--- src/rtl/slot_alloc_if.sv ---
// Allocation/free handshake bundle for slot_alloc. The requester side drives
// the i_* signals; the allocator drives the o_* status and grant signals.
interface slot_alloc_if #(
  parameter int N    = 16,
  parameter int ID_W = $clog2(N)
) ();
  logic            i_alloc_vld;
  logic            o_alloc_rdy;
  logic [ID_W-1:0] o_alloc_id;
  logic            i_free_vld;
  logic [ID_W-1:0] i_free_id;
  logic [N-1:0]    o_busy;
  logic [ID_W:0]   o_cnt;
  logic            o_full;
  logic            o_empty;
  logic            o_err;

  modport master (
    output i_alloc_vld, i_free_vld, i_free_id,
    input  o_alloc_rdy, o_alloc_id, o_busy, o_cnt, o_full, o_empty, o_err
  );

  modport slave (
    input  i_alloc_vld, i_free_vld, i_free_id,
    output o_alloc_rdy, o_alloc_id, o_busy, o_cnt, o_full, o_empty, o_err
  );
endinterface

--- src/rtl/slot_alloc.sv ---
// Slot allocator: grants the first free slot (lowest or highest index) from a
// registered busy bitmap, accepts frees, tracks occupancy with a 3-state FSM.
module slot_alloc #(
  parameter int N        = 16,
  parameter int ID_W     = $clog2(N),
  parameter bit FROM_LSB = 1'b1
) (
  input logic         clk,
  input logic         rst,
  slot_alloc_if.slave bus
);
  typedef enum logic [1:0] {EMPTY, PARTIAL, FULL} state_t;

  state_t          state, state_nxt;
  logic [N-1:0]    busy, busy_nxt, grant_oh, free_mask;
  logic [ID_W:0]   cnt, cnt_nxt;
  logic [ID_W-1:0] grant_id;
  logic            err;
  logic            alloc_fire, free_in_range, free_ok;

  // Zero detect across the bitmap in search order; only the first zero survives.
  always_comb begin
    logic hit;
    hit      = 1'b0;
    grant_oh = '0;
    for (int i = 0; i < N; i++) begin
      if (FROM_LSB) begin
        if (!busy[i] && !hit) begin
          grant_oh[i] = 1'b1;
          hit         = 1'b1;
        end
      end else begin
        if (!busy[N-1-i] && !hit) begin
          grant_oh[N-1-i] = 1'b1;
          hit             = 1'b1;
        end
      end
    end
  end

  always_comb begin
    grant_id = '0;
    for (int i = 0; i < N; i++)
      if (grant_oh[i]) grant_id = grant_id | ID_W'(i);
  end

  assign alloc_fire    = bus.i_alloc_vld && (state != FULL);
  assign free_in_range = {1'b0, bus.i_free_id} < (ID_W+1)'(N);
  assign free_ok       = bus.i_free_vld && free_in_range && busy[bus.i_free_id];
  assign free_mask     = free_ok ? (N'(1) << bus.i_free_id) : '0;

  // The slot being freed is still busy pre-edge, so it can never be granted too.
  assign busy_nxt = (busy | (alloc_fire ? grant_oh : '0)) & ~free_mask;

  always_comb begin
    cnt_nxt = cnt;
    case ({alloc_fire, free_ok})
      2'b10:   cnt_nxt = cnt + 1'b1;
      2'b01:   cnt_nxt = cnt - 1'b1;
      default: cnt_nxt = cnt;
    endcase
  end

  always_comb begin
    state_nxt = state;
    case (state)
      EMPTY:   if (alloc_fire && !free_ok) state_nxt = PARTIAL;
      PARTIAL: begin
        if (cnt_nxt == (ID_W+1)'(N)) state_nxt = FULL;
        else if (cnt_nxt == '0)      state_nxt = EMPTY;
      end
      FULL:    if (free_ok) state_nxt = PARTIAL;
      default: state_nxt = EMPTY;
    endcase
  end

  always_ff @(posedge clk) begin
    if (rst) state <= EMPTY;
    else     state <= state_nxt;
  end

  always_ff @(posedge clk) begin
    if (rst) begin
      busy <= '0;
      cnt  <= '0;
      err  <= 1'b0;
    end else begin
      busy <= busy_nxt;
      cnt  <= cnt_nxt;
      if (bus.i_free_vld && !free_ok) err <= 1'b1;
    end
  end

  assign bus.o_alloc_rdy = (state != FULL);
  assign bus.o_alloc_id  = grant_id;
  assign bus.o_busy      = busy;
  assign bus.o_cnt       = cnt;
  assign bus.o_full      = (state == FULL);
  assign bus.o_empty     = (state == EMPTY);
  assign bus.o_err       = err;
endmodule
--- src/flat_wrapper.sv ---
// flat-port wrapper written by rule: the top's interface ports become plain ports
module slot_alloc_flat 
#(
  parameter int N        = 16,
  parameter int ID_W     = $clog2(N),
  parameter bit FROM_LSB = 1'b1
)
  (clk, rst, bus_i_alloc_vld, bus_i_free_vld, bus_i_free_id, bus_o_alloc_rdy, bus_o_alloc_id, bus_o_busy, bus_o_cnt, bus_o_full, bus_o_empty, bus_o_err);
  slot_alloc_if #(.N(N), .ID_W(ID_W)) bus_i ();
  input logic clk;
  input logic rst;
  input wire logic [$bits(bus_i.i_alloc_vld)-1:0] bus_i_alloc_vld;
  input wire logic [$bits(bus_i.i_free_vld)-1:0] bus_i_free_vld;
  input wire logic [$bits(bus_i.i_free_id)-1:0] bus_i_free_id;
  output wire logic [$bits(bus_i.o_alloc_rdy)-1:0] bus_o_alloc_rdy;
  output wire logic [$bits(bus_i.o_alloc_id)-1:0] bus_o_alloc_id;
  output wire logic [$bits(bus_i.o_busy)-1:0] bus_o_busy;
  output wire logic [$bits(bus_i.o_cnt)-1:0] bus_o_cnt;
  output wire logic [$bits(bus_i.o_full)-1:0] bus_o_full;
  output wire logic [$bits(bus_i.o_empty)-1:0] bus_o_empty;
  output wire logic [$bits(bus_i.o_err)-1:0] bus_o_err;
  assign bus_i.i_alloc_vld = bus_i_alloc_vld;
  assign bus_i.i_free_vld = bus_i_free_vld;
  assign bus_i.i_free_id = bus_i_free_id;
  assign bus_o_alloc_rdy = bus_i.o_alloc_rdy;
  assign bus_o_alloc_id = bus_i.o_alloc_id;
  assign bus_o_busy = bus_i.o_busy;
  assign bus_o_cnt = bus_i.o_cnt;
  assign bus_o_full = bus_i.o_full;
  assign bus_o_empty = bus_i.o_empty;
  assign bus_o_err = bus_i.o_err;
  slot_alloc #(.N(N), .ID_W(ID_W), .FROM_LSB(FROM_LSB)) u_core (.clk(clk), .rst(rst), .bus(bus_i));
endmodule
--- config.mk ---
export PLATFORM = asap7
export DESIGN_NAME = slot_alloc_flat
export DESIGN_NICKNAME = d
export VERILOG_FILES = /design/src/rtl/slot_alloc_if.sv /design/src/rtl/slot_alloc.sv /design/src/flat_wrapper.sv
export SDC_FILE = /design/constraint.sdc
export NUM_CORES = 1
export LEC_CHECK = 0
export ABC_CLOCK_PERIOD_IN_PS = 845
export BUFFER_PORTS_ARGS = -buffer_cell BUFx2_ASAP7_75t_R
export CAP_MARGIN = 20
export CORE_ASPECT_RATIO = 1.5
export CORE_MARGIN = 2.5
export CORE_UTILIZATION = 30
export CORNER = WC
export CTS_CLUSTER_DIAMETER = 40
export DETAILED_ROUTE_END_ITERATION = 6
export PLACE_DENSITY_LB_ADDON = 0.15
export SYNTH_ARGS = -nofsm -noshare
export SYNTH_HDL_FRONTEND = slang
export SYNTH_SLANG_ARGS = --single-unit
--- constraint.sdc ---
# times in ps, capacitances in fF
create_clock -name clk -period 845 [get_ports clk]
set_input_delay 42.25 -clock clk [delete_from_list [all_inputs] [get_ports clk]]
set_output_delay 42.25 -clock clk [all_outputs]
set_load 2 [all_outputs]
--- asap7_excerpts/config.mk ---
# From asap7/config.mk (excerpt)
# A value set with ?= is a default, which the design's own settings replace.
export DONT_USE_CELLS          = *x1p*_ASAP7* *xp*_ASAP7*
export DONT_USE_CELLS          += SDF* ICG*
export PLACE_DENSITY ?= 0.60
export MIN_ROUTING_LAYER       ?= M2
export MIN_CLK_ROUTING_LAYER   ?= M4
export MAX_ROUTING_LAYER       ?= M7
--- asap7_excerpts/tech.lef ---
# From asap7/lef/asap7_tech_1x_201209.lef (excerpt)
LAYER M1
  TYPE ROUTING ;
  DIRECTION VERTICAL ;
  PITCH 0.036 ;
  WIDTH 0.018 ;
END M1
LAYER M2
  TYPE ROUTING ;
  DIRECTION HORIZONTAL ;
  WIDTH 0.018 ;
  PITCH 0.045 0.036 ;
END M2
LAYER M3
  TYPE ROUTING ;
  DIRECTION VERTICAL ;
  PITCH 0.036 ;
  WIDTH 0.018 ;
END M3
LAYER M4
  TYPE ROUTING ;
  DIRECTION HORIZONTAL ;
  PITCH 0.048 ;
  WIDTH 0.024 ;
END M4
LAYER M5
  TYPE ROUTING ;
  DIRECTION VERTICAL ;
  PITCH 0.048 ;
  WIDTH 0.024 ;
END M5
LAYER M6
  TYPE ROUTING ;
  DIRECTION HORIZONTAL ;
  PITCH 0.064 ;
  WIDTH 0.032 ;
END M6
LAYER M7
  TYPE ROUTING ;
  DIRECTION VERTICAL ;
  PITCH 0.064 ;
  WIDTH 0.032 ;
  TYPE ROUTING ;
  DIRECTION VERTICAL ;
END M7
# From asap7/lef/asap7sc7p5t_28_R_1x_220121a.lef (excerpt)
SITE asap7sc7p5t
  CLASS CORE ;
  SIZE 0.054 BY 0.270 ;
END asap7sc7p5t
--- asap7_excerpts/setRC.tcl ---
# From asap7/setRC.tcl (excerpt)
# kohm/um and fF/um, for estimates until the routed wires are extracted.
set_layer_rc -layer M2 -resistance 4.62311E-02 -capacitance 1.84542E-01
set_layer_rc -layer M3 -resistance 3.63251E-02 -capacitance 1.53955E-01
set_layer_rc -layer M4 -resistance 2.03083E-02 -capacitance 1.89434E-01
set_layer_rc -layer M5 -resistance 1.93005E-02 -capacitance 1.71593E-01
set_layer_rc -layer M6 -resistance 1.18619E-02 -capacitance 1.76146E-01
set_layer_rc -layer M7 -resistance 1.25311E-02 -capacitance 1.47030E-01
set_wire_rc -signal -resistance 3.23151E-02 -capacitance 1.73323E-01
set_wire_rc -clock -resistance 5.13971E-02 -capacitance 1.44549E-01
--- asap7_excerpts/cells.lib ---
/* Parts of the Liberty data used for synthesis and timing (excerpt, values as in the source).
   Cells: for some kinds of gate, the type with the most total area after synthesis of the first
   run. Some cells of the worst setup path after synthesis of the first run are included. Delay
   tables are given for some arcs of that path, cut to the rows and columns near its slews and
   loads. Of an arc's conditions, only those that set its delay on the path are kept. The other
   tables are samples, cut to their first index points. All files have the units and conditions of
   the first. Other cells, attributes and tables are omitted. */
/* asap7/lib/NLDM/asap7sc7p5t_AO_RVT_SS_nldm_211120.lib.gz */
library (asap7sc7p5t_AO_RVT_SS_nldm_211120) {
  delay_model : table_lookup;
  capacitive_load_unit (1,ff);
  leakage_power_unit : "1pW";
  time_unit : "1ps";
  voltage_unit : "1V";
  nom_temperature : 100;
  nom_voltage : 0.63;
  operating_conditions (PVT_0P63V_100C) {
    process : 1;
    temperature : 100;
    voltage : 0.63;
  }
  lu_table_template (delay_template_7x7_x1) {
    variable_1 : input_net_transition;
    variable_2 : total_output_net_capacitance;
  }
  cell (AO21x1_ASAP7_75t_R) {
    area : 0.08748;
    pin (Y) {
      direction : output;
      function : "(A1 * A2) + (B)";
      timing () {
        related_pin : "B";
        timing_sense : positive_unate;
        timing_type : combinational;
        when : "(!A1 * A2)";
        cell_fall (delay_template_7x7_x1) {
          index_1 ("10, 20, 40");
          index_2 ("0.72, 1.44, 2.88");
          values ( \
            "32.5565, 37.1781, 45.1118", \
            "34.9007, 39.5338, 47.4676", \
            "39.6074, 44.2429, 52.202" \
          );
        }
      }
    }
    pin (A1) {
      direction : input;
      capacitance : 0.514506;
      rise_capacitance : 0.514506;
      fall_capacitance : 0.50706;
    }
    pin (A2) {
      direction : input;
      capacitance : 0.528252;
      rise_capacitance : 0.528014;
      fall_capacitance : 0.528252;
    }
    pin (B) {
      direction : input;
      capacitance : 0.529141;
      rise_capacitance : 0.525341;
      fall_capacitance : 0.529141;
    }
  }
  cell (AO221x1_ASAP7_75t_R) {
    area : 0.1458;
    leakage_power () {
      value : 1552.65;
    }
    pin (Y) {
      direction : output;
      function : "(A1 * A2) + (B1 * B2) + (C)";
    }
    pin (A1) {
      direction : input;
      capacitance : 0.437155;
      rise_capacitance : 0.434319;
      fall_capacitance : 0.437155;
    }
    pin (A2) {
      direction : input;
      capacitance : 0.404668;
      rise_capacitance : 0.403759;
      fall_capacitance : 0.404668;
    }
    pin (B1) {
      direction : input;
      capacitance : 0.483656;
      rise_capacitance : 0.483545;
      fall_capacitance : 0.483656;
    }
    pin (B2) {
      direction : input;
      capacitance : 0.451061;
      rise_capacitance : 0.451061;
      fall_capacitance : 0.44697;
    }
    pin (C) {
      direction : input;
      capacitance : 0.447895;
      rise_capacitance : 0.443705;
      fall_capacitance : 0.447895;
    }
  }
}
/* asap7/lib/NLDM/asap7sc7p5t_INVBUF_RVT_SS_nldm_220122.lib.gz */
library (asap7sc7p5t_INVBUF_RVT_SS_nldm_211120) {
  lu_table_template (delay_template_7x7_x1) {
    variable_1 : input_net_transition;
    variable_2 : total_output_net_capacitance;
  }
  cell (BUFx3_ASAP7_75t_R) {
    area : 0.08748;
    pin (Y) {
      direction : output;
      function : "A";
      timing () {
        related_pin : "A";
        timing_sense : positive_unate;
        timing_type : combinational;
        cell_rise (delay_template_7x7_x1) {
          index_1 ("20, 40");
          index_2 ("1.44, 2.88");
          values ( \
            "27.1431, 30.8771", \
            "33.8486, 37.6256" \
          );
        }
      }
    }
    pin (A) {
      direction : input;
      capacitance : 0.587707;
      rise_capacitance : 0.587656;
      fall_capacitance : 0.587707;
    }
  }
  cell (INVx1_ASAP7_75t_R) {
    area : 0.04374;
    leakage_power () {
      value : 707.158;
    }
    pin (Y) {
      direction : output;
      function : "!A";
    }
    pin (A) {
      direction : input;
      capacitance : 0.578766;
      rise_capacitance : 0.578766;
      fall_capacitance : 0.578112;
    }
  }
}
/* asap7/lib/NLDM/asap7sc7p5t_SEQ_RVT_SS_nldm_220123.lib */
library (asap7sc7p5t_SEQ_RVT_SS_nldm_220123) {
  lu_table_template (delay_template_7x7) {
    variable_1 : input_net_transition;
    variable_2 : total_output_net_capacitance;
  }
  power_lut_template (passive_power_template_7x1) {
    variable_1 : input_transition_time;
  }
  cell (DFFHQNx1_ASAP7_75t_R) {
    area : 0.2916;
    leakage_power () {
      value : 3148.24;
    }
    pin (QN) {
      direction : output;
      function : "IQN";
      timing () {
        related_pin : "CLK";
        timing_sense : non_unate;
        timing_type : rising_edge;
        cell_rise (delay_template_7x7) {
          index_1 ("5, 10, 20");
          index_2 ("2.88, 5.76, 11.52");
          values ( \
            "89.0468, 110.158, 148.157", \
            "90.8545, 111.962, 149.964", \
            "94.5251, 115.641, 153.635" \
          );
        }
      }
    }
    pin (CLK) {
      direction : input;
      capacitance : 0.446638;
      rise_capacitance : 0.446567;
      fall_capacitance : 0.446638;
      internal_power () {
        when : "(!D * !QN)";
        fall_power (passive_power_template_7x1) {
          index_1 ("5, 10");
          values ( \
            "0.451302, 0.449199" \
          );
        }
      }
    }
    pin (D) {
      direction : input;
      capacitance : 0.524726;
      rise_capacitance : 0.524726;
      fall_capacitance : 0.518657;
    }
    ff (IQN,IQNN) {
      clocked_on : "CLK";
      next_state : "!D";
    }
  }
}
/* asap7/lib/NLDM/asap7sc7p5t_SIMPLE_RVT_SS_nldm_211120.lib.gz */
library (asap7sc7p5t_SIMPLE_RVT_SS_nldm_211120) {
  lu_table_template (delay_template_7x7_x1) {
    variable_1 : input_net_transition;
    variable_2 : total_output_net_capacitance;
  }
  cell (NOR2x1_ASAP7_75t_R) {
    area : 0.08748;
    pin (Y) {
      direction : output;
      function : "(!A * !B)";
      timing () {
        related_pin : "A";
        timing_sense : negative_unate;
        timing_type : combinational;
        cell_fall (delay_template_7x7_x1) {
          index_1 ("80, 160, 320");
          index_2 ("0.72, 1.44, 2.88");
          values ( \
            "32.5823, 38.8807, 49.1963", \
            "45.3184, 54.0087, 68.5181", \
            "63.9678, 75.7201, 95.4401" \
          );
        }
      }
    }
    pin (A) {
      direction : input;
      capacitance : 0.940205;
      rise_capacitance : 0.913092;
      fall_capacitance : 0.940205;
    }
    pin (B) {
      direction : input;
      capacitance : 0.955654;
      rise_capacitance : 0.955654;
      fall_capacitance : 0.953931;
    }
  }
}
* Cells and area after synthesis of the first run, for the excerpt's cell types
Instances and area:
- DFFHQNx1 | number 24, area 6.998 um2
- INVx1 | number 43, area 1.881 um2
- AO221x1 | number 10, area 1.458 um2
- AO21x1 | number 16, area 1.400 um2
- NOR2x1 | number 11, area 0.962 um2
- BUFx3 | number 1, area 0.087 um2
- types not in the excerpt (30) | number 100, area 11.154 um2
- total | number 205, area 23.940 um2

* Slew, load and delay along the worst setup path after synthesis of the first run
No wires, ideal clock.
Launch: path type register to register, clock arrival at the launching flip-flop 0.0 ps
Arcs:
- DFFHQNx1 | arc CLK->QN, edges rise->rise, slew at the input 0.0 ps, fanout 6, output load 4.38 fF, arc delay 98.2 ps
- INVx3 | arc A->Y, edges rise->fall, slew at the input 78.8 ps, fanout 3, output load 3.00 fF, arc delay 26.5 ps
- OA211x2 | arc A1->Y, edges fall->fall, slew at the input 28.5 ps, fanout 1, output load 0.53 fF, arc delay 50.3 ps
- AO21x1 | arc B->Y, edges fall->fall, slew at the input 19.9 ps, fanout 1, output load 0.48 fF, arc delay 33.3 ps
- OA211x2 | arc A2->Y, edges fall->fall, slew at the input 13.5 ps, fanout 1, output load 1.12 fF, arc delay 49.5 ps
- BUFx6f | arc A->Y, edges fall->fall, slew at the input 22.9 ps, fanout 7, output load 4.19 fF, arc delay 31.3 ps
- OA211x2 | arc A2->Y, edges fall->fall, slew at the input 14.5 ps, fanout 1, output load 1.12 fF, arc delay 49.8 ps
- BUFx6f | arc A->Y, edges fall->fall, slew at the input 22.9 ps, fanout 4, output load 4.23 fF, arc delay 31.4 ps
- FAx1 | arc CI->CON, edges fall->rise, slew at the input 14.6 ps, fanout 4, output load 2.29 fF, arc delay 51.1 ps
- NOR2x1 | arc A->Y, edges rise->fall, slew at the input 98.5 ps, fanout 1, output load 0.38 fF, arc delay 32.3 ps
- AO22x1 | arc A2->Y, edges fall->fall, slew at the input 30.3 ps, fanout 1, output load 0.77 fF, arc delay 43.8 ps
- XNOR2x2 | arc B->Y, edges fall->rise, slew at the input 18.3 ps, fanout 2, output load 1.47 fF, arc delay 46.4 ps
- AND4x2 | arc B->Y, edges rise->rise, slew at the input 20.6 ps, fanout 2, output load 1.26 fF, arc delay 52.8 ps
- AO32x1 | arc A2->Y, edges rise->rise, slew at the input 25.0 ps, fanout 1, output load 0.59 fF, arc delay 36.7 ps
- BUFx3 | arc A->Y, edges rise->rise, slew at the input 20.3 ps, fanout 1, output load 0.52 fF, arc delay 24.9 ps
At the end point: arrival time 658.3 ps, data required time 817.7 ps, slack 159.4 ps

==> impl.org, run 1 <==
** Placed design
- After legalization and detailed placement, the total HPWL measured between 500 and 600 um.
- Port buffering added 36 buffers.
- At the end of routability-driven placement, the weighted congestion stood at about 0.54.
- OpenSTA, run right after detailed placement, puts the worst setup slack at 155 ps.

** Die
- Area of the core :: 76.2 um2
- For this design the top-level I/O count stands at 37.
- The die covers between 150 and 200 um2.
- Die span in y :: about 16 um
- Die span in x :: 12.3 um
- The initial utilization of the core area, before any placement, comes to 0.314.
- The floorplan has 39 rows.

** STA
- Headroom to the max-slew limit came out at 0.490.
- Fin crit share :: 0.809
- Time the final worst path needs with I/O delays and setup :: just under 700 ps
- Slack of the critical path :: between 150 and 200 ps
- The number of max-slew violations in the final report came to 0.
- Final setup violating endpoints :: 0
- Setup repair after global routing missed its margin :: no
- Hold is met by between 6 and 7 ps.
- Setup_tns :: 0 ps
- Maximum achievable frequency :: 1460 MHz
- Pin slew with the least headroom to its limit :: 163 ps
- Final worst clock skew :: 9.24 ps
- The number of failing hold endpoints at the final stage was 0.

** Synthesis
- For this run, the number of Yosys warnings is 1.
- Syn_area_per_cell :: ~0.12 um2
- After synthesis, the share of flip-flops with an asynchronous set or reset is 0.
- Flops & latches, synth :: 24
- The most used flip-flop cell after synthesis is DFFHQNx1.
- Cell types with the highest counts after synthesis :: INVx1, DFFHQNx1, AO21x1, OR3x1, NOR2x1
- Post-synthesis instance area :: around 24 um2
- The share of synthesized area in the top cell type comes to 0.292.
- Counting every instance in the synthesized netlist gives roughly 210.
- Most instantiated library cell after synthesis :: INVx1
- Syn Nets :: ~210
- Ranked by total cell area, the synthesized netlist is headed by DFFHQNx1, INVx1, AO221x1, AO21x1, OR3x1.
- For this run, the register share of the synthesized area comes to 0.292.
- The biggest area contributor in the post-synthesis netlist is DFFHQNx1.
- Synthesis instantiated 36 different standard cells from the library.

** Clock tree
- In this run, post-CTS hold repair placed 0 buffers.
- Total number of H-tree levels :: 1
- In this run the post-CTS setup repair buffer count came out at 0.
- Clock latency on the worst-skew pair, taken at its later pin, is slightly below 80 ps.
- In this run the deepest clock path goes through 2 buffers.
- TritonCTS clock tree :: built
- Reg clk slew, reported paths :: 72 ps
- Clock sinks :: 24
- After clock tree synthesis, the repair step resized 0 gates.
- Clock tree synthesis inserted a total of 3 buffers.
- In this run the clock root is driven by a BUFx2.

** GRT
- Global routing finished with a remaining overflow of 0.
- Entering global routing, the biggest net connects 24 pins.
- The via count of the first global-routing pass is between 1500 and 2000.
- Global-route wire length before repair :: around 950 um
- For this run, the total global-route usage over all layers was measured as 0.0382.

** Setup path
- STA puts the critical path data required time at 903 ps.
- Crit path max-delay family :: compound AO/OA/AOI/OAI gates
- On the worst path, the slowest cell contributes a delay of approximately 120 ps.
- Ordered list of cells on the worst path :: AND2x2, AO21x1, AOI22x1, AND3x2, OA211x2, FAx1, OA211x2, AO22x1, XNOR2x2, AND4x2, AO32x1
- Worst path arrival time :: ~740 ps
- Maximum fanout encountered on the critical timing path :: 7
- In this run the worst setup path begins at u_core.bus.o_busy[11].
- The slowest stage of the critical path is the DFFHQNx1 cell.
- The startpoint identified for the worst register-to-register timing path is u_core.bus.o_busy[11].
- Buffers and inverters on the worst path :: 0
- WS Path Type :: reg2reg
- STA classifies the critical path startpoint as a flop.
- The worst setup path is captured at a flop.
- Dominant cell type by count on the critical path :: OA211x2

** Drt
- Antenna-violating nets left :: 0
- Detailed Route Iter0 Violations :: between 80 and 90
- Via total after detailed routing :: around 1900
- After detailed routing, the average wire length per cell comes to 1.96 um.
- M3 WL :: approximately 310 um
- For this run, design rule violations remaining after detail routing come to 0.
- M4 WL :: 73 um
- The pre-antenna-repair detailed-routing pass consisted of 6 iterations.
- For this block, the routed nets add up to approximately 620 um of wire.
- In the routed layout, each cell is associated on average with a via count of 5.93.
- In the final routing, the length of wire on M2 measures 219 um.

** Finish
- Share of post-route cells with drive strength above 1 :: 0.319
- Final Net Count :: ~250
- Area growth syn-to-layout :: 18.4%
- The repair_antennas step left the layout with diodes totalling 0.
- Utilization after layout :: 0.372

** Pwr
- The share of total power dissipated in combinational logic is 0.261.
- Proportion of power drawn by the clock network :: 0.214
- Of the total power, the share spent switching nets is 0.319.
- Leakage power :: 333 nW
- For this design the ratio of total power to cell area is ~2000 mW/mm2.
- Power share of the sequential group :: 0.524
- For this design the total switching power over the nets is 18.0 uW.
- Across the VDD grid, the largest voltage drop is around 0.48 mV.
- The internal portion of the total power is 38.1 uW.

** Flow run
- The tool flagged a number of max-cap violations equal to 0.

** Hold path
- Class of the worst hold path :: in2reg
- Start point of the worst hold path :: bus_i_alloc_vld

** Run status
- Outcome :: finished clean
==> layer usage <==
| metal | global-route usage | share of wire | vias to the layer above |
|---|---|---|---|
| M1 | - | - | 773 |
| M2 | 0.0733 | 0.35 | 989 |
| M3 | 0.0809 | 0.50 | 98 |
| M4 | 0.0208 | 0.12 | 15 |
| M5 | 0.0100 | 0.026 | 0 |
| M6 | 0 | 0 | 0 |
| M7 | 0 | 0 | - |
==> placed cells by master (no fill, tap or decap), types with 5 or more instances in the layout <==
cell type	n
AOI211x1	7
INVx1	43
AO21x1	16
AO221x1	10
BUFx2	40
NOR2x1	11
OA211x2	6
OR4x1	5
AND2x2	9
OR3x1	15
OA21x2	9
DFFHQNx1	24
AND3x1	9
==> through the flow <==
stage	std cells	power [mW]	cell area [um2]
3_5_place_dp	312	0.0456	28.1
2_1_floorplan	205	0.0425	23.9
4_1_cts	316	0.0570	28.3
6_report	316	0.0565	28.3
3_3_place_gp	312	0.0457	28.1
5_1_grt	316	0.0586	28.3
==> worst min-delay path, stage by stage <==
cell	delay, ps
BUFx2	25
AND4x1	24
AOI21x1	13
OAI21x1	12
==> path summary, 6_finish.rpt <==
kind / endpoint / slack (ps) / cells past startpoint
hold reg to reg: u_core.bus.o_err / 78 / 1
hold / removal: u_core.state[0] / 6 / 4
setup / recovery: u_core.state[1] / 162 / 11
setup reg to reg: u_core.state[1] / 162 / 11
==> power groups by stage <==
stage | clock (mW) | sequential (mW) | combinational [mW]
floorplan | 0 | 0.0304 | 0.0121
global placement | 0 | 0.0307 | 0.0150
detailed placement | 0 | 0.0307 | 0.0149
CTS | 0.0124 | 0.0296 | 0.0150
global route | 0.0132 | 0.0297 | 0.0157
finish | 0.0121 | 0.0296 | 0.0148
==> sequential cells by signal, indices dropped and copies added (netlist names) <==
| name | cells |
|---|---|
| u_core.bus.o_busy | 16 |
| u_core.bus.o_cnt | 5 |
| u_core.bus.o_err | 1 |
| u_core.state | 2 |
==> cell families (layout without fill, tap and decap cells) <==
| logic type | count (synthesis) | count (layout) | share of synthesized area |
|---|---|---|---|
| flops | 24 | 24 | 0.292 |
| xor+xnor | 4 | 4 | 0.0280 |
| fa+ha+maj | 1 | 1 | 0.00853 |
| buf+inv | 53 | 86 | 0.120 |
| simple gates | 63 | 63 | 0.245 |
| compound gates | 60 | 60 | 0.306 |
==> cell type report <==
| class | instances | area (um2) |
|---|---|---|
| inverter | 45 | 2.01 |
| multi-input combinational | 128 | 14.1 |
| clock buffer | 3 | 0.219 |
| clock inverter | 1 | 0.0729 |
| tap | 78 | 2.27 |
| sequential | 24 | 7.00 |
| fill | 431 | 47.9 |
| timing repair buffer | 37 | 2.70 |
No activity file was read; power rests on OpenSTA's default activity.
==> run 2: changes to the inputs <==
Settings changed: ABC_CLOCK_PERIOD_IN_PS 845 to 690.
Clock period 845 ps to 690 ps, I/O delays scaled along.
==> run 2 against run 1 <==
  * Wire length rose by 2.7%
  * Via count rose by 2.6%
  * Core utilization rose by 1.3 points
  * Clock skew fell by 2.4 ps
  * Critical path type unchanged
  * Critical endpoint unchanged
  * Largest cell class unchanged
==> impl.org, run 2 (synthesized netlist as in run 1, its figures left out) <==
** Drt
- The M4 routed wirelength was 70 um (was 73 um).
- The violation count after the first detailed-route iteration was 54 (was 83).
- Remaining routing DRC violations :: 0 (unchanged)
- Via/cell ratio :: 5.84 (was 5.93)
- Pre-antenna DRT Iters :: 4 (was 6)
- Routed M2 length :: 216 um (was 219 um)
- Highest routed layer :: M5 (unchanged)
- The number of nets with antenna violations after routing is 0 (unchanged).
- Via total after detailed routing :: 1923 (was 1875)
- M3 WL :: 326 um (was 309 um)
- Total length of routed wires :: 636 um (was 619 um)
- The wire length per cell was 1.93 um (was 1.96 um).

** Die
- Die span in y :: 15.9 um (unchanged)
- The count of boundary I/O pins was 37 (unchanged).
- Total die area :: 196 um2 (unchanged)
- The cell row count came to 39 (unchanged).
- The initial core utilization was 0.314 (unchanged).
- Area of the core :: 76.2 um2 (unchanged)
- The die width came to 12.3 um (unchanged).

** Placed design
- The count of port buffers added during placement was 36 (unchanged).
- The placer's final routability congestion estimate was 0.555 (was 0.544).
- The HPWL after detailed placement came to 528 um (was 507 um).

** STA
- The time the final worst path needs with I/O delays and setup was 647 ps (was 683 ps).
- Final worst clock skew :: 6.89 ps (was 9.24 ps)
- Final hold violation count :: 0 (unchanged)
- The total setup violations reported at the end of the flow came to 0 (unchanged).
- Worst slew slack as a fraction of its limit :: 0.511 (was 0.490)
- Pin slew with the least headroom to its limit :: 156 ps (was 163 ps)
- Max-slew violations :: 0 (unchanged)
- Setup repair after global routing missed its margin :: no (unchanged)
- Maximum achievable frequency :: 1550 MHz (was 1460 MHz)
- The sum of negative setup slack came to 0 ps (unchanged).
- Fin crit share :: 0.937 (was 0.809)

** Finish
- The post-layout net count came to 261 (was 248).
- Utilization after layout :: 0.385 (was 0.372)
- Area growth syn-to-layout :: 22.5% (was 18.4%)
- The count of antenna diodes in the layout was 0 (unchanged).
- The number of fillers in the final layout was 426 (was 431).
- The most common library cell in the layout ignoring fill and taps was BUFx2 (was INVx1).
- Flip-flop count of the largest register, all copies and words added :: 16 (unchanged)
- The ratio of cells with drive above 1 in the final layout was 0.355 (was 0.319).
- Most frequent cells in the layout :: BUFx2, INVx1, DFFHQNx1 (was INVx1, BUFx2, DFFHQNx1)

** Flow run
- Number of maximum-capacitance violations :: 0 (unchanged)

** Setup path
- Buffers and inverters on the worst path :: 1 (was 0)
- The endpoint class of the critical path is a flop (unchanged).
- Kind of start point of the critical path :: flop (unchanged)
- The most repeated library cell on the critical path was OA211x2 (unchanged).
- The top fanout value on the critical path came to 5 (was 7).
- The endpoint required time on the critical path was 746 ps (was 903 ps).
- Crit path max-delay family :: compound AO/OA/AOI/OAI gates (unchanged)
- Delay of the slowest critical-path stage :: 111 ps (was 125 ps)
- Ordered list of cells on the worst path: INVx1, AO21x1, AO221x2, AND3x2, OA211x2, FAx1, OA211x2, AO22x1, XNOR2x2, AND4x2, AO32x1 (was AND2x2, AO21x1, AOI22x1, AND3x2, OA211x2, FAx1, OA211x2, AO22x1, XNOR2x2, AND4x2, AO32x1).
- Worst path arrival time :: 702 ps (was 741 ps)
- The cell type of the slowest stage on the worst timing path is DFFHQNx1 (unchanged).
- WS Path Type :: reg2reg (unchanged)

** Clock tree
- The clock-pin slew on the worst setup and hold paths was 67 ps (was 72 ps).
- Post-cts hold buffer count :: 0 (unchanged)
- The clock tree root buffer cell is BUFx2 (unchanged).
- The CTS tree was built (unchanged).
- The number of resized instances in the post-cts repair step was 0 (unchanged).
- Max clock buf depth :: 2 (unchanged)
- The buffers inserted during post-CTS setup optimization was 0 (unchanged).
- The number of levels in the clock H-tree came to 1 (unchanged).
- Clock sinks :: 24 (unchanged)
- The latest clock arrival within the worst-skew pair is 75 ps (was 78 ps).
- The number of buffers created by CTS is 3 (unchanged).

** Pwr
- The worst vdd rail ir drop is 0.715 mV (was 0.481 mV).
- The leakage power is 352 nW (was 333 nW).
- The total power consumption of the routed design is 70.7 uW (was 56.5 uW).
- The total power divided by cell area is 2410 mW/mm2 (was 1990 mW/mm2).

** GRT
- Maximum number of pins on one net before global-route repair :: 24 (unchanged)
- The residual overflow from global routing is 0 (unchanged).
- The via count of the first global-routing pass is 1875 (was 1833).
- Global-route wire length before repair :: 950 um (unchanged)
- The global routing usage summed across all routing layers was 0.0389 (was 0.0382).

** Hold path
- Class of the worst hold path :: in2reg (unchanged)

** Run status
- Outcome :: finished clean (unchanged)
run 2: changes by cell type in the layout (fill, tap and decap cells not counted), sizes merged:
| cell | delta |
|---|---|
| BUF | +14 |
| INV | -1 |
run 2: power breakdown:
part | internal, mW | switching [mW]
registers | 0.0343 | 0.00149
logic | 0.00869 | 0.00998
clock network | 0.00558 | 0.0103
run 2: tightest hold or removal path, cell delays in order:
cell and delay (ps):
BUFx2 35, INVx1 15, OR3x1 24, AOI21x1 13
run 2: layout make-up:
| class | instances | area (um2) | area share |
|---|---|---|---|
| Sequential cell | 24 | 7.00 | 0.239 |
| Inverter | 45 | 2.01 | 0.0686 |
| Clock buffer | 4 | 0.335 | 0.0114 |
| Tap cell | 78 | 2.27 | 0.0775 |
| Multi-Input combinational cell | 128 | 14.1 | 0.480 |
| Timing Repair Buffer | 50 | 3.65 | 0.124 |
run 2: metrics by stage:
stage / instances / cell area [um2] / setup slack (ps) / hold WS [ps]
3_3_place_gp: 324 / 28.9 / 45.3 / 79.4
4_1_cts: 328 / 29.3 / 45.4 / 0.956
6_report: 329 / 29.3 / 43.4 / 15.4
5_1_grt: 329 / 29.3 / 27.0 / 12.6
3_5_place_dp: 324 / 28.9 / 39.0 / 80.4
2_1_floorplan: 205 / 23.9 / 4.39 / 49.3
run 2: final timing paths:
path,cells past startpoint,slack [ps],start,end
min reg2reg,1,78,u_core.bus.o_err,u_core.bus.o_err
max reg2reg,11,43,u_core.bus.o_busy[13],u_core.state[1]
max,11,43,u_core.bus.o_busy[13],u_core.state[1]
min,4,15,bus_i_free_vld,u_core.bus.o_err
run 2: metal layers:
layer	vias up	global-route usage
M7	-	0
M6	0	0
M5	0	0.0119
M4	19	0.0235
M3	77	0.0860
M2	1028	0.0670
M1	799	-
==> run 3: changes to the inputs <==
Settings changed: CORE_UTILIZATION 30 to 50.
==> run 3 against run 2 <==
  * Final area fell by 2.7%
  * Sequential power about the same
  * Die area down 27%
  * Clock power is 17% lower
  * Critical path depth did not move
  * Register-to-register slack worse by 13 ps
  * Worst hold slack lost 9.5 ps
  * Count of clock-buffer cells in the layout shrank 1
  * Via count is 3.3% higher
==> impl.org, run 3 (synthesized netlist as in run 1, its figures left out) <==
** Finish
- The area taken by flip-flops and latches was 7.00 um2 (unchanged).
- Layout fillers :: 263 (was 426)
- The area overhead of the layout relative to synthesis came to 19.2% (was 22.5%).
- The final cell utilization of the core was 0.634 (was 0.385).
- Final Instance Count excl. Fillers :: 308 (was 329)
- Multi-input logic area :: 14.1 um2 (unchanged)
- Most common cell after layout, fill and taps aside :: BUFx2 (unchanged)
- The number of flip-flops in the largest register came to 16 (unchanged).
- Share of post-route cells with drive strength above 1 :: 0.347 (was 0.355)
- The post-layout net count came to 259 (was 261).
- Most frequent cells in the layout :: BUFx2, INVx1, DFFHQNx1 (unchanged)
- The count of antenna diodes in the layout was 0 (unchanged).

** Die
- The initial core utilization was 0.531 (was 0.314).
- The floorplan die area was 143 um2 (was 196 um2).
- Total number of placement rows :: 30 (was 39)
- Die span in x :: 10.6 um (was 12.3 um)
- The count of boundary I/O pins was 37 (unchanged).
- Area of the core :: 45.1 um2 (was 76.2 um2)
- Die span in y :: 13.5 um (was 15.9 um)

** GRT
- Global-route wire length before repair :: 897 um (was 950 um)
- The global routing usage summed across all routing layers was 0.0482 (was 0.0389).
- Maximum number of pins on one net before global-route repair :: 24 (unchanged)
- Number of global-route vias before repair :: 1880 (was 1875)
- GR Overflow Total :: 0 (unchanged)

** Pwr
- Proportion of power drawn by the clock network :: 0.195 (was 0.225)
- The switching part of the total came to 0.309 (was 0.308).
- The total power divided by cell area is 2370 mW/mm2 (was 2410 mW/mm2).
- Leakage power :: 348 nW (was 352 nW)
- Peak supply drop :: 1.48 mV (was 0.715 mV)
- Sum of internal, switching and leakage power :: 67.7 uW (was 70.7 uW)
- The sequential power share is 0.530 (was 0.507).
- The internal power consumption is 46.4 uW (was 48.6 uW).
- The net switching power figure was 21.0 uW (was 21.8 uW).
- The share of total power in combinational logic was 0.276 (was 0.268).

** STA
- The number of failing hold endpoints at the final stage came to 0 (unchanged).
- The time the final worst path needs with I/O delays and setup was 659 ps (was 647 ps).
- Final setup violating endpoints :: 0 (unchanged)
- Worst slew slack as a fraction of its limit :: 0.504 (was 0.511)
- Smallest hold slack :: 5.93 ps (was 15.4 ps)
- The transition time at the pin with the least slew margin is 159 ps (was 156 ps).
- Setup repair after global routing missed its margin :: no (unchanged)
- The upper clock frequency limit is 1520 MHz (was 1550 MHz).
- Fin crit share :: 0.955 (was 0.937)
- Final worst clock skew :: 7.91 ps (was 6.89 ps)
- The sum of negative setup slack is 0 ps (unchanged).
- Max-slew violations :: 0 (unchanged)

** Drt
- Routed M2 length :: 177 um (was 216 um)
- Total length of routed wires :: 572 um (was 636 um)
- The number of design rule violations left after detail routing is 0 (unchanged).
- The overall via count from detail_route is 1986 (was 1923).
- The wire length per cell is 1.86 um (was 1.93 um).
- Antenna-violating nets left :: 0 (unchanged)
- M3 WL :: 307 um (was 326 um)
- The number of search-and-repair iterations in the first detailed-routing pass was 4 (unchanged).
- The M4 routed wirelength is 65 um (was 70 um).
- Via/cell ratio :: 6.45 (was 5.84)
- Detailed Route Iter0 Violations :: 61 (was 54)
- The topmost layer with routed signal wires is M5 (unchanged).

** Hold path
- The type of the most critical hold path is in2reg (unchanged).
- The hold path startpoint is bus_i_alloc_vld (was bus_i_free_vld).
- Hold-critical path endpoint :: u_core.state[0] (was u_core.bus.o_err)
- The worst hold path stage count was 4 (unchanged).

** Setup path
- The startpoint of the worst-slack reg-to-reg timing path is u_core.bus.o_busy[12] (was u_core.bus.o_busy[13]).
- The most repeated library cell on the critical path was OA211x2 (unchanged).
- Kind of start point of the critical path :: flop (unchanged)
- Ordered list of cells on the worst path: NOR2x1, AO21x1, AO221x2, AND3x2, OA211x2, FAx1, OA211x2, AO22x1, XNOR2x2, AND4x2, AO32x1 (was INVx1, AO21x1, AO221x2, AND3x2, OA211x2, FAx1, OA211x2, AO22x1, XNOR2x2, AND4x2, AO32x1).
- The cell type of the slowest stage on the worst timing path is DFFHQNx1 (unchanged).
- Delay of the slowest critical-path stage :: 116 ps (was 111 ps)
- The category of the critical setup timing path is reg2reg (unchanged).
- Crit path max-delay family :: compound AO/OA/AOI/OAI gates (unchanged)
- The capture instance of the worst register-to-register path is u_core.state[1] (unchanged).
- Endpoint required time on the critical path :: 742 ps (was 746 ps)
- Buffers and inverters on the worst path :: 0 (was 1)
- Cell count of the worst reg-to-reg path :: 11 (unchanged)
- Worst path arrival time :: 711 ps (was 702 ps)
- Maximum fanout encountered on the critical timing path :: 6 (was 5)
- Nature of the critical path endpoint :: flop (unchanged)
- Setup slack on the worst flop-to-flop path :: 31 ps (was 43 ps)

** Flow run
- The reported max-cap violation count came to 0 (unchanged).

** Clock tree
- Max clock buf depth :: 2 (unchanged)
- Clock sinks :: 24 (unchanged)
- TritonCTS clock tree :: built (unchanged)
- Clock latency reported for the late side of the worst-skew pair :: 74 ps (was 75 ps)
- The number of levels in the clock H-tree was 1 (unchanged).
- Inserted Clock Buffers :: 3 (unchanged)
- The total of hold buffers inserted after clock tree synthesis came to 0 (unchanged).
- Post-CTS Resized :: 0 (unchanged)
- Post-CTS repair timing setup buffer count :: 0 (unchanged)
- The clock tree root buffer cell was BUFx2 (unchanged).
- Reg clk slew, reported paths :: 64 ps (was 67 ps)

** Placed design
- Half-perimeter wire length of the detailed placement result :: 480 um (was 528 um)
- Final weighted congestion in routability-driven placement :: 0.530 (was 0.555)
- Number of port buffers :: 36 (unchanged)
- Number of placed cells counting well taps :: 305 (was 324)

** Run status
- Outcome: finished clean (unchanged).
[run 3: cell types whose count changed in the layout (fill, tap and decap cells not counted), sizes merged]
cell / delta
BUF: -3
[run 3: per-layer routing]
| metal | GRT usage | vias to the layer above |
|---|---|---|
| M3 | 0.111 | 117 |
| M5 | 0.0126 | 0 |
| M6 | 0 | 0 |
| M4 | 0.0263 | 26 |
| M1 | - | 794 |
| M2 | 0.0816 | 1049 |
| M7 | 0 | - |
[run 3: cell type report]
type | instances | area share
multi-input cells | 128 | 0.493
flip-flops and latches | 24 | 0.245
repair buffers | 48 | 0.123
inverters | 45 | 0.0705
well taps | 60 | 0.0613
clock buffers | 3 | 0.00766
[run 3: tightest hold or removal path, cell delays in order]
cell,delay [ps]
BUFx2,25
AND4x1,24
AOI21x1,14
OAI21x1,11
[run 3: worst max path at each step]
stage / slack (ps) / startpoint / end / cells past startpoint
6_report: 31 / u_core.bus.o_busy[12] / u_core.state[1] / 11
2_1_floorplan: 4 / u_core.bus.o_busy[4] / u_core.state[1] / 14
3_3_place_gp: 33 / bus_i_free_id[0] / u_core.state[1] / 12
5_1_grt: 12 / u_core.bus.o_busy[12] / u_core.state[1] / 11
4_1_cts: 34 / u_core.bus.o_busy[12] / u_core.state[1] / 11
3_5_place_dp: 24 / bus_i_free_id[0] / u_core.state[1] / 12
[run 3: power by group through the flow]
stage | sequential (mW) | combinational (mW) | clock, mW
6_report | 0.0359 | 0.0187 | 0.0132
5_1_grt | 0.0360 | 0.0196 | 0.0140
4_1_cts | 0.0359 | 0.0188 | 0.0132
3_5_place_dp | 0.0373 | 0.0188 | 0
3_3_place_gp | 0.0372 | 0.0188 | 0
2_1_floorplan | 0.0373 | 0.0148 | 0
[run 3: through the flow]
step | setup slack (ps) | instance area [um2]
detailed placement | 24.3 | 28.3
CTS | 33.7 | 28.5
finish | 30.8 | 28.5
global route | 12.1 | 28.5
global placement | 32.5 | 28.3
floorplan | 4.39 | 23.9
